**config.mk**
```make
export PLATFORM = ihp-sg13g2
export DESIGN_NAME = typer_char_feeder
export DESIGN_NICKNAME = d
export VERILOG_FILES = /design/src/rtl/typer_char_feeder_pkg.sv /design/src/rtl/typer_char_feeder_char_fifo.sv /design/src/rtl/typer_char_feeder.sv
export SDC_FILE = /design/constraint.sdc
export NUM_CORES = 1
export LEC_CHECK = 0
export BUFFER_PORTS_ARGS = -buffer_cell sg13g2_buf_2
export CAP_MARGIN = 25
export CORE_MARGIN = 22
export CORE_UTILIZATION = 61
export DETAILED_ROUTE_END_ITERATION = 16
export HOLD_SLACK_MARGIN = 0.15
export PLACE_DENSITY = 0.93
export SYNTH_ARGS = -nofsm -noshare
export SYNTH_HDL_FRONTEND = slang
export SYNTH_HIERARCHICAL = 1
export SYNTH_SLANG_ARGS = --single-unit
```
**constraint.sdc**
```tcl
create_clock -name clock -period 2.1 [get_ports clock]
set_input_delay 0.21 -clock clock [delete_from_list [all_inputs] [get_ports clock]]
set_output_delay 0.21 -clock clock [all_outputs]
set_load 0.01 [all_outputs]
```
**src/rtl/typer_char_feeder_pkg.sv**
```systemverilog
// Shared constants for the text typer: screen geometry, control codes and feeder FSM states.
package typer_char_feeder_pkg;

  localparam int TEXT_COLS   = 32;
  localparam int TEXT_ROWS   = 7;
  localparam int CHAR_WIDTH  = 20;
  localparam int CHAR_HEIGHT = 30;
  localparam int FIFO_DEPTH  = 16;

  localparam logic [7:0] CODE_BS    = 8'h08;
  localparam logic [7:0] CODE_CR    = 8'h0D;
  localparam logic [7:0] CODE_SPACE = 8'h20;

  localparam logic [7:0] LAST_COL = 8'(TEXT_COLS - 1);
  localparam logic [7:0] LAST_ROW = 8'(TEXT_ROWS - 1);

  typedef enum logic [2:0] {
    ST_IDLE    = 3'd0,
    ST_DECODE  = 3'd1,
    ST_ISSUE   = 3'd2,
    ST_WAIT    = 3'd3,
    ST_ADVANCE = 3'd4
  } feeder_state_t;

  // Next row down, wrapping to the top instead of scrolling.
  function automatic logic [7:0] next_row(input logic [7:0] row);
    return (row == LAST_ROW) ? 8'd0 : row + 8'd1;
  endfunction

endpackage

```
**src/rtl/typer_char_feeder_char_fifo.sv**
```systemverilog
// First-word-fall-through character queue; a push is accepted when full only if a pop happens the same cycle.
module char_fifo #(
  parameter int WIDTH = 8,
  parameter int DEPTH = 16
) (
  input  logic             clock,
  input  logic             reset,
  input  logic             push,
  input  logic             pop,
  input  logic [WIDTH-1:0] din,
  output logic [WIDTH-1:0] dout,
  output logic             full,
  output logic             empty
);

  localparam int AW = $clog2(DEPTH);

  logic [WIDTH-1:0] mem [DEPTH];
  logic [AW-1:0]    wr_ptr;
  logic [AW-1:0]    rd_ptr;
  logic [AW:0]      count;
  logic             do_push;
  logic             do_pop;

  assign full    = (count == (AW + 1)'(DEPTH));
  assign empty   = (count == '0);
  assign do_pop  = pop && !empty;
  assign do_push = push && (!full || do_pop);
  assign dout    = mem[rd_ptr];

  always_ff @(posedge clock) begin
    if (do_push) begin
      mem[wr_ptr] <= din;
    end
  end

  always_ff @(posedge clock) begin
    if (reset) begin
      wr_ptr <= '0;
      rd_ptr <= '0;
      count  <= '0;
    end else begin
      if (do_push) wr_ptr <= wr_ptr + 1'b1;
      if (do_pop)  rd_ptr <= rd_ptr + 1'b1;
      case ({do_push, do_pop})
        2'b10:   count <= count + 1'b1;
        2'b01:   count <= count - 1'b1;
        default: count <= count;
      endcase
    end
  end

endmodule

```
**src/rtl/typer_char_feeder.sv**
```systemverilog
// Queues keyboard character codes, tracks the text cursor and issues one glyph-write request at a time.
module typer_char_feeder
  import typer_char_feeder_pkg::*;
(
  input  logic       clock,
  input  logic       reset,
  input  logic [7:0] char_in,
  input  logic       char_valid,
  input  logic       writer_done,
  output logic [7:0] row_num,
  output logic [7:0] col_num,
  output logic [7:0] char_code,
  output logic       write_start,
  output logic       fifo_full,
  output logic       overflow
);

  feeder_state_t state, next_state;

  logic [7:0] cur_code, next_cur_code;
  logic       erase, next_erase;
  logic [7:0] next_row_num, next_col_num, next_char_code;
  logic       fifo_pop;
  logic       fifo_empty;
  logic [7:0] fifo_dout;

  char_fifo #(
    .WIDTH(8),
    .DEPTH(FIFO_DEPTH)
  ) u_fifo (
    .clock(clock),
    .reset(reset),
    .push (char_valid),
    .pop  (fifo_pop),
    .din  (char_in),
    .dout (fifo_dout),
    .full (fifo_full),
    .empty(fifo_empty)
  );

  // row_num/col_num double as the cursor; they only move in DECODE and ADVANCE, so stay stable during a request.
  always_ff @(posedge clock) begin
    if (reset) begin
      state       <= ST_IDLE;
      cur_code    <= '0;
      erase       <= 1'b0;
      row_num     <= '0;
      col_num     <= '0;
      char_code   <= '0;
      write_start <= 1'b0;
      overflow    <= 1'b0;
    end else begin
      state       <= next_state;
      cur_code    <= next_cur_code;
      erase       <= next_erase;
      row_num     <= next_row_num;
      col_num     <= next_col_num;
      char_code   <= next_char_code;
      write_start <= (next_state == ST_ISSUE);
      if (char_valid && fifo_full && !fifo_pop) overflow <= 1'b1;
    end
  end

  always_comb begin
    next_state     = state;
    next_cur_code  = cur_code;
    next_erase     = erase;
    next_row_num   = row_num;
    next_col_num   = col_num;
    next_char_code = char_code;
    fifo_pop       = 1'b0;

    case (state)
      ST_IDLE: begin
        if (!fifo_empty && writer_done) begin
          fifo_pop      = 1'b1;
          next_cur_code = fifo_dout;
          next_state    = ST_DECODE;
        end
      end
      ST_DECODE: begin
        if (cur_code == CODE_CR) begin
          next_col_num = 8'd0;
          next_row_num = next_row(row_num);
          next_state   = ST_IDLE;
        end else if (cur_code == CODE_BS) begin
          if (col_num != 8'd0) begin
            next_col_num   = col_num - 8'd1;
            next_erase     = 1'b1;
            next_char_code = CODE_SPACE;
            next_state     = ST_ISSUE;
          end else if (row_num != 8'd0) begin
            next_row_num   = row_num - 8'd1;
            next_col_num   = LAST_COL;
            next_erase     = 1'b1;
            next_char_code = CODE_SPACE;
            next_state     = ST_ISSUE;
          end else begin
            next_state = ST_IDLE;
          end
        end else begin
          next_erase     = 1'b0;
          next_char_code = cur_code;
          next_state     = ST_ISSUE;
        end
      end
      ST_ISSUE: begin
        if (!writer_done) next_state = ST_WAIT;
      end
      ST_WAIT: begin
        if (writer_done) next_state = ST_ADVANCE;
      end
      ST_ADVANCE: begin
        // An erase leaves the cursor on the blanked cell so the next char overwrites it.
        if (!erase) begin
          if (col_num == LAST_COL) begin
            next_col_num = 8'd0;
            next_row_num = next_row(row_num);
          end else begin
            next_col_num = col_num + 8'd1;
          end
        end
        next_state = ST_IDLE;
      end
      default: next_state = ST_IDLE;
    endcase
  end

endmodule

```
==> results of run 1 <==
-- timing repair --
item / in CTS / in global routing
resized for setup: 0 / 3
setup buffers: 0 / 1
endpoints found under the hold margin: 22 / 0
setup endpoints to repair: 0 / 41
hold buffers: 9 / 0
-- critical path: stages, from the launching register on --
cell and delay, ps:
dfrbpq_1 260, inv_1 110, nand2_1 90, inv_1 50
nor2_1 60, nand3_1 150, inv_1 90, nor2b_1 80
and2_1 150, nor4_2 230, nand2_1 410, mux2_1 220
-- flip-flops by register name, summed over array words and instances (netlist names), 4 cells and up, named ones only --
name	count
u_fifo/rd_ptr	4
row_num	8
u_fifo/wr_ptr	4
u_fifo/count	5
char_code	8
cur_code	8
u_fifo/mem	128
col_num	8
-- cells by family (layout without fill, tap and decap cells) --
group	count (synthesis)	in the layout	share of synthesized area, %
AOI/OAI and AO/OA	82	82	4.983
other	2	183	0.08576
xor gates and xnor gates	15	15	1.286
buffers and inverters	87	185	6.089
muxes	179	179	24.10
and+or+nand+nor	196	196	10.49
DFF	183	183	52.96
-- metrics by stage --
stage | hold slack [ps] | cell area [sq um] | utilization [%] | setup TNS (ps)
2_1_floorplan | 262.7 | 18240 | - | 0
3_5_place_dp | 294.1 | 18100 | 67.04 | 0
6_report | 181.7 | 19820 | 73.42 | 0
3_3_place_gp | 288.0 | 18100 | 67.04 | 0
4_1_cts | 158.8 | 19800 | 73.34 | 0
5_1_grt | 177.0 | 19820 | 73.42 | -1438
-- worst min-delay path by stage --
| stage | start | endpoint |
|---|---|---|
| 6_report | char_valid | u_fifo/wr_ptr[1] |
| 5_1_grt | char_valid | u_fifo/wr_ptr[1] |
| 4_1_cts | char_valid | u_fifo/wr_ptr[1] |
| 3_5_place_dp | char_code[2] | char_code[2] |
| 3_3_place_gp | char_code[0] | char_code[0] |
| 2_1_floorplan | reset | u_fifo/count[4] |
-- cell type report --
class                           count  area (sq um)  share of cell area, %
Clock inverter                      9         48.99                 0.2472
Inverter                           19         103.4                 0.5218
Tie cell                          183          1328                  6.701
Timing Repair Buffer              108         947.1                  4.778
Multi-Input combinational cell    472          6924                  34.93
Sequential cell                   183          8965                  45.23
Clock buffer                       49          1504                  7.589
-- synth_stat cells (all sizes together), types with 7 or more instances --
library cell / count
dfrbpq: 183
mux2: 138
buf: 68
nand2: 55
a21oi: 43
mux4: 41
nor2: 37
nand3: 20
inv: 19
o21ai: 18
and2: 16
nor3: 13
nor2b: 12
a221oi: 10
nand4: 9
xnor2: 8
or2: 7
xor2: 7
-- where the power goes --
part | total (mW) | switching (mW) | internal (mW)
registers | 5.45 | 0.190 | 5.26
logic | 1.24 | 0.625 | 0.617
clock network | 3.40 | 1.13 | 2.27
total | 10.1 | 1.94 | 8.15
-- per-layer routing --
layer,global-route usage [%],vias to the layer above,wire (microns)
Metal5,0,-,0
Metal4,0.3991,0,1196
Metal3,12.56,175,11790
Metal2,23.75,2947,16660
Metal1,-,3222,-
==> metrics.sh, run 1 <==
RESULT_OF_THE_RUN='finished, violations left'
VIOLATED_CHECKS='fanout limit'
NUMBER_OF_WELL_TAPS=0
POSTROUTEWIRELENGTH_MICRONS=29650
DETAIL_ROUTE.WL_PER_CELL_MICRONS=28.98
WORST_SETUP_PATH_START_KIND='register'
TIMING.MAX_CAP.VIOLATIONS=0
SYN_AVG_CELL_AREA_SQ_UM=22.75
FINALMAXSLEWVIOLATIONS=0
NETLIST_TOP_CELLS_AREA='dfrbpq_1, mux2_1, mux4_1, nand2_1, buf_8'
CRITICAL_PATH.REG2REG.ENDPOINT='u_fifo/mem[2][6]'
CP-STARTPOINT='u_fifo/count[4]'
WORST_EP_REQUIRED_TIME_PS=2350
FP-ROW-COUNT=43
WORSTSETUPPATHTYPE='reg -> reg'
GRT_FIRST_PASS_WIRELENGTH_MICRONS=45300
CRIT_END='u_fifo/mem[2][6]'
CLK_LATENCY_PS=370
R2R_CELLS=11
R2R_SETUP_SLACK_PS=100
TOP_LIBRARY_CELLS_BY_USAGE_IN_THE_LAYOUT_FILL_AND_TAPS_ASIDE='dfrbpq_1, tiehi, mux2_1'
CLOCK_TREE_ROOT_DRIVER_CELL='buf_8'
DR_TOTAL_VIAS=6344
CLKSINKCOUNT=183
TIMING.FINAL.SETUP_VIOLATIONS=0
WORSTSETUPENDPOINTTYPE='register'
FINAL_WORST_CLOCK_SKEW_PS=7.823
CRITICAL_PATH_ARRIVAL_PS=2250
MAX-SLEW-MARGIN-REL_PCT=81.85
POST_LAYOUT_NONFILLER_INSTANCES=1023
GRT_MAX_DEGREE=17
FLOORPLAN.DIE.HEIGHT_MICRONS=210.6
FINAL_HOLD_VIOLATING_ENDPOINTS=0
TIMING_WORST_SLEW_PIN_VALUE_PS=455.0
SYN2LAYOUT_AREA_GROWTH_PCT=17.10
TOP_LEVEL_PORTS=39
YS_WARN_COUNT=4
GLOBALROUTETOTALUTIL_PCT=8.842
LARGEST_BUFFER_COUNT_ON_ANY_CLOCK_PATH=3
TOP_CELL_TYPE_S_SHARE_OF_SYNTHESIZED_AREA_PCT=52.96
UNREPAIRED_SETUP_ENDPOINTS_AFTER_GLOBAL_ROUTING='yes'
DR.FIRST_ITER.DRC_COUNT=462
PLACE_WORST_SETUP_SLACK_PS=119.4
MAXCLOCKFREQUENCY_MHz=499.1
CTS.CLK_SLEW.WORST_PATHS_PS=30
HOLD-PATH-CELL-COUNT=5
VIAS_PER_CELL=6.201
DESIGN_POWER_TOTAL_mW=10.09
CRITICAL_PATH_PEAK_FANOUT=8
FIRST_GLOBAL_VIAS=6396
SYNTH-SEQ-CELLS=183
POST-PLACE-CELLS=955
YOSYS.AREA.TOP_TYPE='dfrbpq_1'
MIN-DELAY-PATH-CLASS='in -> reg'
PLACEABLE_CORE_REGION_SQ_UM=26990
CTS_TREE='done'
NETLIST_INSTANCES=744
CTS_BUFFERS=49
LAYOUT_WORST_PATH_CYCLE_SHARE_PCT=95.40
CTS_HTREE_LEVELS=5
PLACE_CONGESTION=0.5025
INITIAL_UTILIZATION_PCT=62.70
SYNTH.DISTINCT_CELLS=40
POWER_PER_CELL_AREA_nW_PER_UM2=509.1
DRIVE_GT1_SHARE_PCT=11.34
LAYOUT.FILLER_CELLS=1004
POSTROUTEANTENNANETS=0
ANTENNA-DIODE-COUNT=0
DP_HPWL_MICRONS=20380
LEAKAGE_POWER_TOTAL_nW=606.3
DIE_AREA_SQ_UM=44340
PLACEMENT.IO_BUFFERS=38
SETUP_WS_PS=96.55
YOSYSSEQAREASHARE_PCT=52.96
NETLIST_AREA_SQ_UM=16930
PERIOD_MINUS_SLACK_PS=2003
FIN_NETS=1028
DRV_FANOUT=1
GRT_ANTENNA_BEFORE_REPAIR=0
DIE-WIDTH_MICRONS=210.6
DRT_PRE_ANTENNA_ITERS=4
DRC=0
TIMING.RR.START='u_fifo/count[4]'
DOMINANTREGCELLSYNTH='dfrbpq_1'
GLOBAL_ROUTE.OVERFLOW_TOTAL=0
VDD_DROP_MAX_mV=6.238
No activity file was read; power rests on OpenSTA's default activity.
==> run 2, diff against run 1 <==
--- a/config.mk
+++ b/config.mk
@@ -8,10 +8,11 @@
 export BUFFER_PORTS_ARGS = -buffer_cell sg13g2_buf_2
 export CAP_MARGIN = 25
 export CORE_MARGIN = 22
-export CORE_UTILIZATION = 61
+export CORE_UTILIZATION = 50
 export DETAILED_ROUTE_END_ITERATION = 16
 export HOLD_SLACK_MARGIN = 0.15
-export PLACE_DENSITY = 0.93
+export PLACE_DENSITY = 0.8
+export SKIP_CTS_REPAIR_TIMING = 1
 export SYNTH_ARGS = -nofsm -noshare
 export SYNTH_HDL_FRONTEND = slang
 export SYNTH_HIERARCHICAL = 1
==> metrics.sh, run 2 (synthesis gave the netlist of run 1 again) <==
LAYOUT_WORST_PATH_CYCLE_SHARE_PCT=91.15
WORST_EP_REQUIRED_TIME_PS=2350
MAXCLOCKFREQUENCY_MHz=522.4
NUMBER_OF_WELL_TAPS=0
POSTROUTEWIRELENGTH_MICRONS=27170
GLOBAL_ROUTE.OVERFLOW_TOTAL=0
CLK_LATENCY_PS=370
VIOLATED_CHECKS='fanout limit'
DRIVE_GT1_SHARE_PCT=10.81
TIMING.RR.START='u_fifo/count[1]'
POSTROUTEANTENNANETS=0
FIRST_GLOBAL_VIAS=6290
CRIT_CELLS=12
MAX-SLEW-MARGIN-REL_PCT=82.52
PLACE_CONGESTION=0.4834
LEAKAGE_POWER_TOTAL_nW=978.6
WL_METAL2_MICRONS=14690
FIN_TNS_SETUP_PS=0
DR.FIRST_ITER.DRC_COUNT=331
TIMING.MAX_CAP.VIOLATIONS=0
FINAL_WORST_CLOCK_SKEW_PS=4.536
CTS_BUFFERS=49
SYN2LAYOUT_AREA_GROWTH_PCT=17.11
TIMING_WORST_SLEW_PIN_VALUE_PS=438.4
FINAL_HOLD_VIOLATING_ENDPOINTS=0
TOP_LEVEL_PORTS=39
LARGEST_REGISTER_FFS=128
TIMING.FINAL.SETUP_VIOLATIONS=0
DETAIL_ROUTE.WL_PER_CELL_MICRONS=26.45
PATH_CELLS='nor4_2, nand2_1, inv_1, nor2_1, nand3_1, inv_1, nor2b_1, and2_1, nor4_2, nand3_1, buf_1, mux2_1'
POWER_PER_CELL_AREA_nW_PER_UM2=503.8
VIAS_PER_CELL=5.865
FINALMAXSLEWVIOLATIONS=0
CRITICAL-PATH-MAX-STAGE-DELAY_PS=250
CLKSINKCOUNT=183
DESIGN_POWER_TOTAL_mW=9.987
GRT_FIRST_PASS_WIRELENGTH_MICRONS=42700
PLACEABLE_CORE_REGION_SQ_UM=33360
PLACEMENT.IO_BUFFERS=38
TOP_LIBRARY_CELLS_BY_USAGE_IN_THE_LAYOUT_FILL_AND_TAPS_ASIDE='dfrbpq_1, tiehi, mux2_1'
RESULT_OF_THE_RUN='finished, violations left'
REGISTERS.TOP_BY_FF_COUNT='u_fifo/mem'
WORSTSETUPENDPOINTTYPE='register'
LARGEST_BUFFER_COUNT_ON_ANY_CLOCK_PATH=3
GRT_ANTENNA_BEFORE_REPAIR=0
SLOWEST_STAGE='dfrbpq_1'
VDD_DROP_MAX_mV=7.357
FP-ROW-COUNT=48
DIE_AREA_SQ_UM=51980
BUFFERS_AND_INVERTERS_ON_THE_WORST_PATH=3
DRV_FANOUT=1
CRITICAL_PATH.REG2REG.ENDPOINT='u_fifo/mem[14][2]'
ANTENNA-DIODE-COUNT=0
UNREPAIRED_SETUP_ENDPOINTS_AFTER_GLOBAL_ROUTING='no'
DRC=0
CTS_TREE='done'
DIE-WIDTH_MICRONS=228.0
DR_TOTAL_VIAS=6023
R2R_SETUP_SLACK_PS=190
METAL4ROUTEDLENGTH_MICRONS=614
CTS_HTREE_LEVELS=5
PERIOD_MINUS_SLACK_PS=1914
GRT_MAX_DEGREE=17
MIN-DELAY-PATH-CLASS='in -> reg'
R2R_CELLS=12
FIN_NETS=1032
CRITICAL_PATH_PEAK_FANOUT=7
CLOCK_TREE_ROOT_DRIVER_CELL='buf_8'
INITIAL_UTILIZATION_PCT=50.75
WORST_SETUP_PATH_START_KIND='register'
CRITICAL_PATH_ARRIVAL_PS=2160
FLOORPLAN.DIE.HEIGHT_MICRONS=228.0
CP-STARTPOINT='u_fifo/count[1]'
DRT_PRE_ANTENNA_ITERS=5
CTS.CLK_SLEW.WORST_PATHS_PS=30
GLOBALROUTETOTALUTIL_PCT=7.010
DR_WL_METAL3_MICRONS=11860
WORSTSETUPPATHTYPE='reg -> reg'
CRIT_END='u_fifo/mem[14][2]'
PATH_DELAY_FAMILY='simple AND/OR/NAND/NOR gates'
DP_HPWL_MICRONS=20380
## run 2: stage by stage
| step | hold slack, ps | worst slack [ps] | std cells | util [%] | cell area (sq um) |
|---|---|---|---|---|---|
| floorplan | 262.7 | 309.2 | 925 | - | 18240 |
| global placement | 293.6 | 339.9 | 961 | 54.38 | 18140 |
| detailed placement | 299.6 | 246.0 | 961 | 54.38 | 18140 |
| CTS | 15.14 | 240.1 | 1019 | 59.04 | 19690 |
| global route | 180.0 | 64.66 | 1027 | 59.43 | 19820 |
| finish | 156.1 | 185.8 | 1027 | 59.43 | 19820 |
## run 2: tightest hold or removal path, stage by stage
cell	delay [ps]
buf_2	80
buf_1	140
a21oi_1	50
## run 2: worst min path at each step
stage,startpoint,to,depth (start not counted)
2_1_floorplan,reset,u_fifo/count[4],1
3_3_place_gp,char_code[5],char_code[5],2
3_5_place_dp,char_code[0],char_code[0],2
6_report,reset,overflow,3
4_1_cts,char_in[2],u_fifo/mem[4][2],2
5_1_grt,char_valid,u_fifo/wr_ptr[1],4
## run 2: metal layers
metal   vias up  track usage, %  share of wire, %
Metal5        -               0                 0
Metal4        0         0.02561               2.3
Metal3      116           11.03                44
Metal2     2686           17.72                54
Metal1     3221               -                 -
## run 2: report_power, final
part	internal [mW]	switching (mW)
clock	2.27	1.10
combinational	0.614	0.572
sequential	5.26	0.174
## run 2: final cells by class
cell class / instances / area, sq um
Timing Repair Buffer: 112 / 956.2
Tie cell: 183 / 1328
Inverter: 19 / 103.4
Fill cell: 1619 / 13530
Sequential cell: 183 / 8965
Clock buffer: 49 / 1504
Clock inverter: 9 / 48.99
Multi-Input combinational cell: 472 / 6916
==> run 3, diff against run 2 <==
--- a/config.mk
+++ b/config.mk
@@ -9,6 +9,7 @@
 export CAP_MARGIN = 25
 export CORE_MARGIN = 22
 export CORE_UTILIZATION = 50
+export CTS_BUF_LIST = sg13g2_buf_8
 export DETAILED_ROUTE_END_ITERATION = 16
 export HOLD_SLACK_MARGIN = 0.15
 export PLACE_DENSITY = 0.8
==> metrics.sh, run 3 (synthesis gave the netlist of run 1 again) <==
POST-PLACE-CELLS=961
MAXCLOCKFREQUENCY_MHz=525.5
LAYOUT_WORST_PATH_CYCLE_SHARE_PCT=90.62
CRIT_END='u_fifo/mem[14][5]'
GRT_FIRST_PASS_WIRELENGTH_MICRONS=42410
CTS_BUFFERS=49
FINAL_HOLD_VIOLATING_ENDPOINTS=0
DESIGN_POWER_TOTAL_mW=9.343
CRIT_PATH_FREQUENT_CELL='inv_1'
WORSTSETUPPATHTYPE='reg -> reg'
DRIVE_GT1_SHARE_PCT=10.81
DP_HPWL_MICRONS=20380
POSTROUTEANTENNANETS=0
WORST_EP_REQUIRED_TIME_PS=2280
CLOCK_TREE_ROOT_DRIVER_CELL='buf_8'
MIN-DELAY-PATH-CLASS='in -> reg'
TIMING.MAX_CAP.VIOLATIONS=0
GRT_ANTENNA_BEFORE_REPAIR=0
DR_WL_METAL3_MICRONS=11850
DIE-WIDTH_MICRONS=228.0
LARGEST_BUFFER_COUNT_ON_ANY_CLOCK_PATH=3
TIMING.FINAL.SETUP_VIOLATIONS=0
LARGEST_REGISTER_FFS=128
POSTROUTEWIRELENGTH_MICRONS=27040
DR.FIRST_ITER.DRC_COUNT=324
PLACE_AREA_SQ_UM=18140
R2R_SETUP_SLACK_PS=200
DETAIL_ROUTE.WL_PER_CELL_MICRONS=26.32
TIMING.RR.START='u_fifo/count[4]'
FIN_TNS_SETUP_PS=0
REGISTERS.TOP_BY_FF_COUNT='u_fifo/mem'
FLOORPLAN.DIE.HEIGHT_MICRONS=228.0
FINALMAXSLEWVIOLATIONS=0
PLACEABLE_CORE_REGION_SQ_UM=33360
POWER_PER_CELL_AREA_nW_PER_UM2=479.8
WORSTSETUPENDPOINTTYPE='register'
WORST_SETUP_PATH_START_KIND='register'
ANTENNA-DIODE-COUNT=0
SLOWEST_STAGE='dfrbpq_1'
FIN_NETS=1032
LEAKAGE_POWER_TOTAL_nW=988.1
DIE_AREA_SQ_UM=51980
GRT_MAX_DEGREE=17
POST_LAYOUT_NONFILLER_INSTANCES=1027
GLOBALROUTETOTALUTIL_PCT=6.974
CTS_HTREE_LEVELS=5
UNREPAIRED_SETUP_ENDPOINTS_AFTER_GLOBAL_ROUTING='no'
INITIAL_UTILIZATION_PCT=50.75
DRC=0
SYN2LAYOUT_AREA_GROWTH_PCT=15.05
CRITICAL_PATH_PEAK_FANOUT=8
PLACE_WORST_SETUP_SLACK_PS=246.0
RESULT_OF_THE_RUN='finished, violations left'
FP-ROW-COUNT=48
VIAS_PER_CELL=5.870
PERIOD_MINUS_SLACK_PS=1903
CRITICAL_PATH_ARRIVAL_PS=2090
FINALHOLDWORSTSLACK_PS=216.6
VIOLATED_CHECKS='fanout limit'
TOP_LEVEL_PORTS=39
CLK_LATENCY_PS=310
GLOBAL_ROUTE.OVERFLOW_TOTAL=0
CLKSINKCOUNT=183
DR_TOTAL_VIAS=6029
R2R_CELLS=12
NUMBER_OF_WELL_TAPS=0
PLACEMENT.IO_BUFFERS=38
SETUP_WS_PS=197.0
DRV_FANOUT=1
CTS_TREE='done'
FIRST_GLOBAL_VIAS=6249
PATH_CELLS='inv_1, nand2_1, inv_1, nor2_1, nand3_1, inv_1, nor2b_1, and2_1, nor4_2, nand3_1, buf_1, mux2_1'
METAL4ROUTEDLENGTH_MICRONS=535
FIN_UTIL_PCT=58.38
TIMING_WORST_SLEW_PIN_VALUE_PS=426.9
PLACE_CONGESTION=0.4834
FINAL_WORST_CLOCK_SKEW_PS=7.932
WL_METAL2_MICRONS=14640
CTS.CLK_SLEW.WORST_PATHS_PS=30
CP-STARTPOINT='u_fifo/count[4]'
DESIGN_AREA_SQ_UM=19470
CRITICAL-PATH-MAX-STAGE-DELAY_PS=250
VDD_DROP_MAX_mV=6.347
CRITICAL_PATH.REG2REG.ENDPOINT='u_fifo/mem[14][5]'
TOP_LIBRARY_CELLS_BY_USAGE_IN_THE_LAYOUT_FILL_AND_TAPS_ASIDE='dfrbpq_1, tiehi, mux2_1'
DRT_PRE_ANTENNA_ITERS=4
MAX-SLEW-MARGIN-REL_PCT=82.97
## run 3: critical path: cells and delay by family, from the launching register on
| kind | cells | cell delay, ps |
|---|---|---|
| flip-flops | 1 | 250 |
| buffers and inverters | 4 | 400 |
| multiplexers | 1 | 170 |
| AND/OR/NAND/NOR | 7 | 970 |
## run 3: cell type report
cell class,count,area [sq um]
flip-flops and latches,183,8965
clock inverters,9,48.99
multi-input cells,472,6916
inverters,19,103.4
tie cells,183,1328
clock buffers,49,1156
fillers,1658,13880
repair buffers,112,956.2
## run 3: worst min path at each step
stage / start / endpoint / slack [ps] / depth (start not counted)
final: reset / overflow / 220 / 3
after global routing: char_valid / u_fifo/wr_ptr[1] / 240 / 4
after CTS: char_in[2] / u_fifo/mem[4][2] / 90 / 2
after detailed placement: char_code[0] / char_code[0] / 300 / 2
after global placement: char_code[5] / char_code[5] / 290 / 2
after floorplan: reset / u_fifo/count[4] / 260 / 1
## run 3: metal layers
metal	up-vias	GRT usage, %	share of wire [%]
Metal3	96	11.03	44
Metal2	2709	17.57	54
Metal4	2	0.02561	2.0
Metal1	3222	-	-
Metal5	-	0	0.048
## run 3: power by group
| part | switching (mW) | total (mW) | internal, mW |
|---|---|---|---|
| logic | 0.571 | 1.19 | 0.614 |
| registers | 0.176 | 5.43 | 5.26 |
| clock network | 1.00 | 2.72 | 1.72 |
| total | 1.75 | 9.34 | 7.59 |
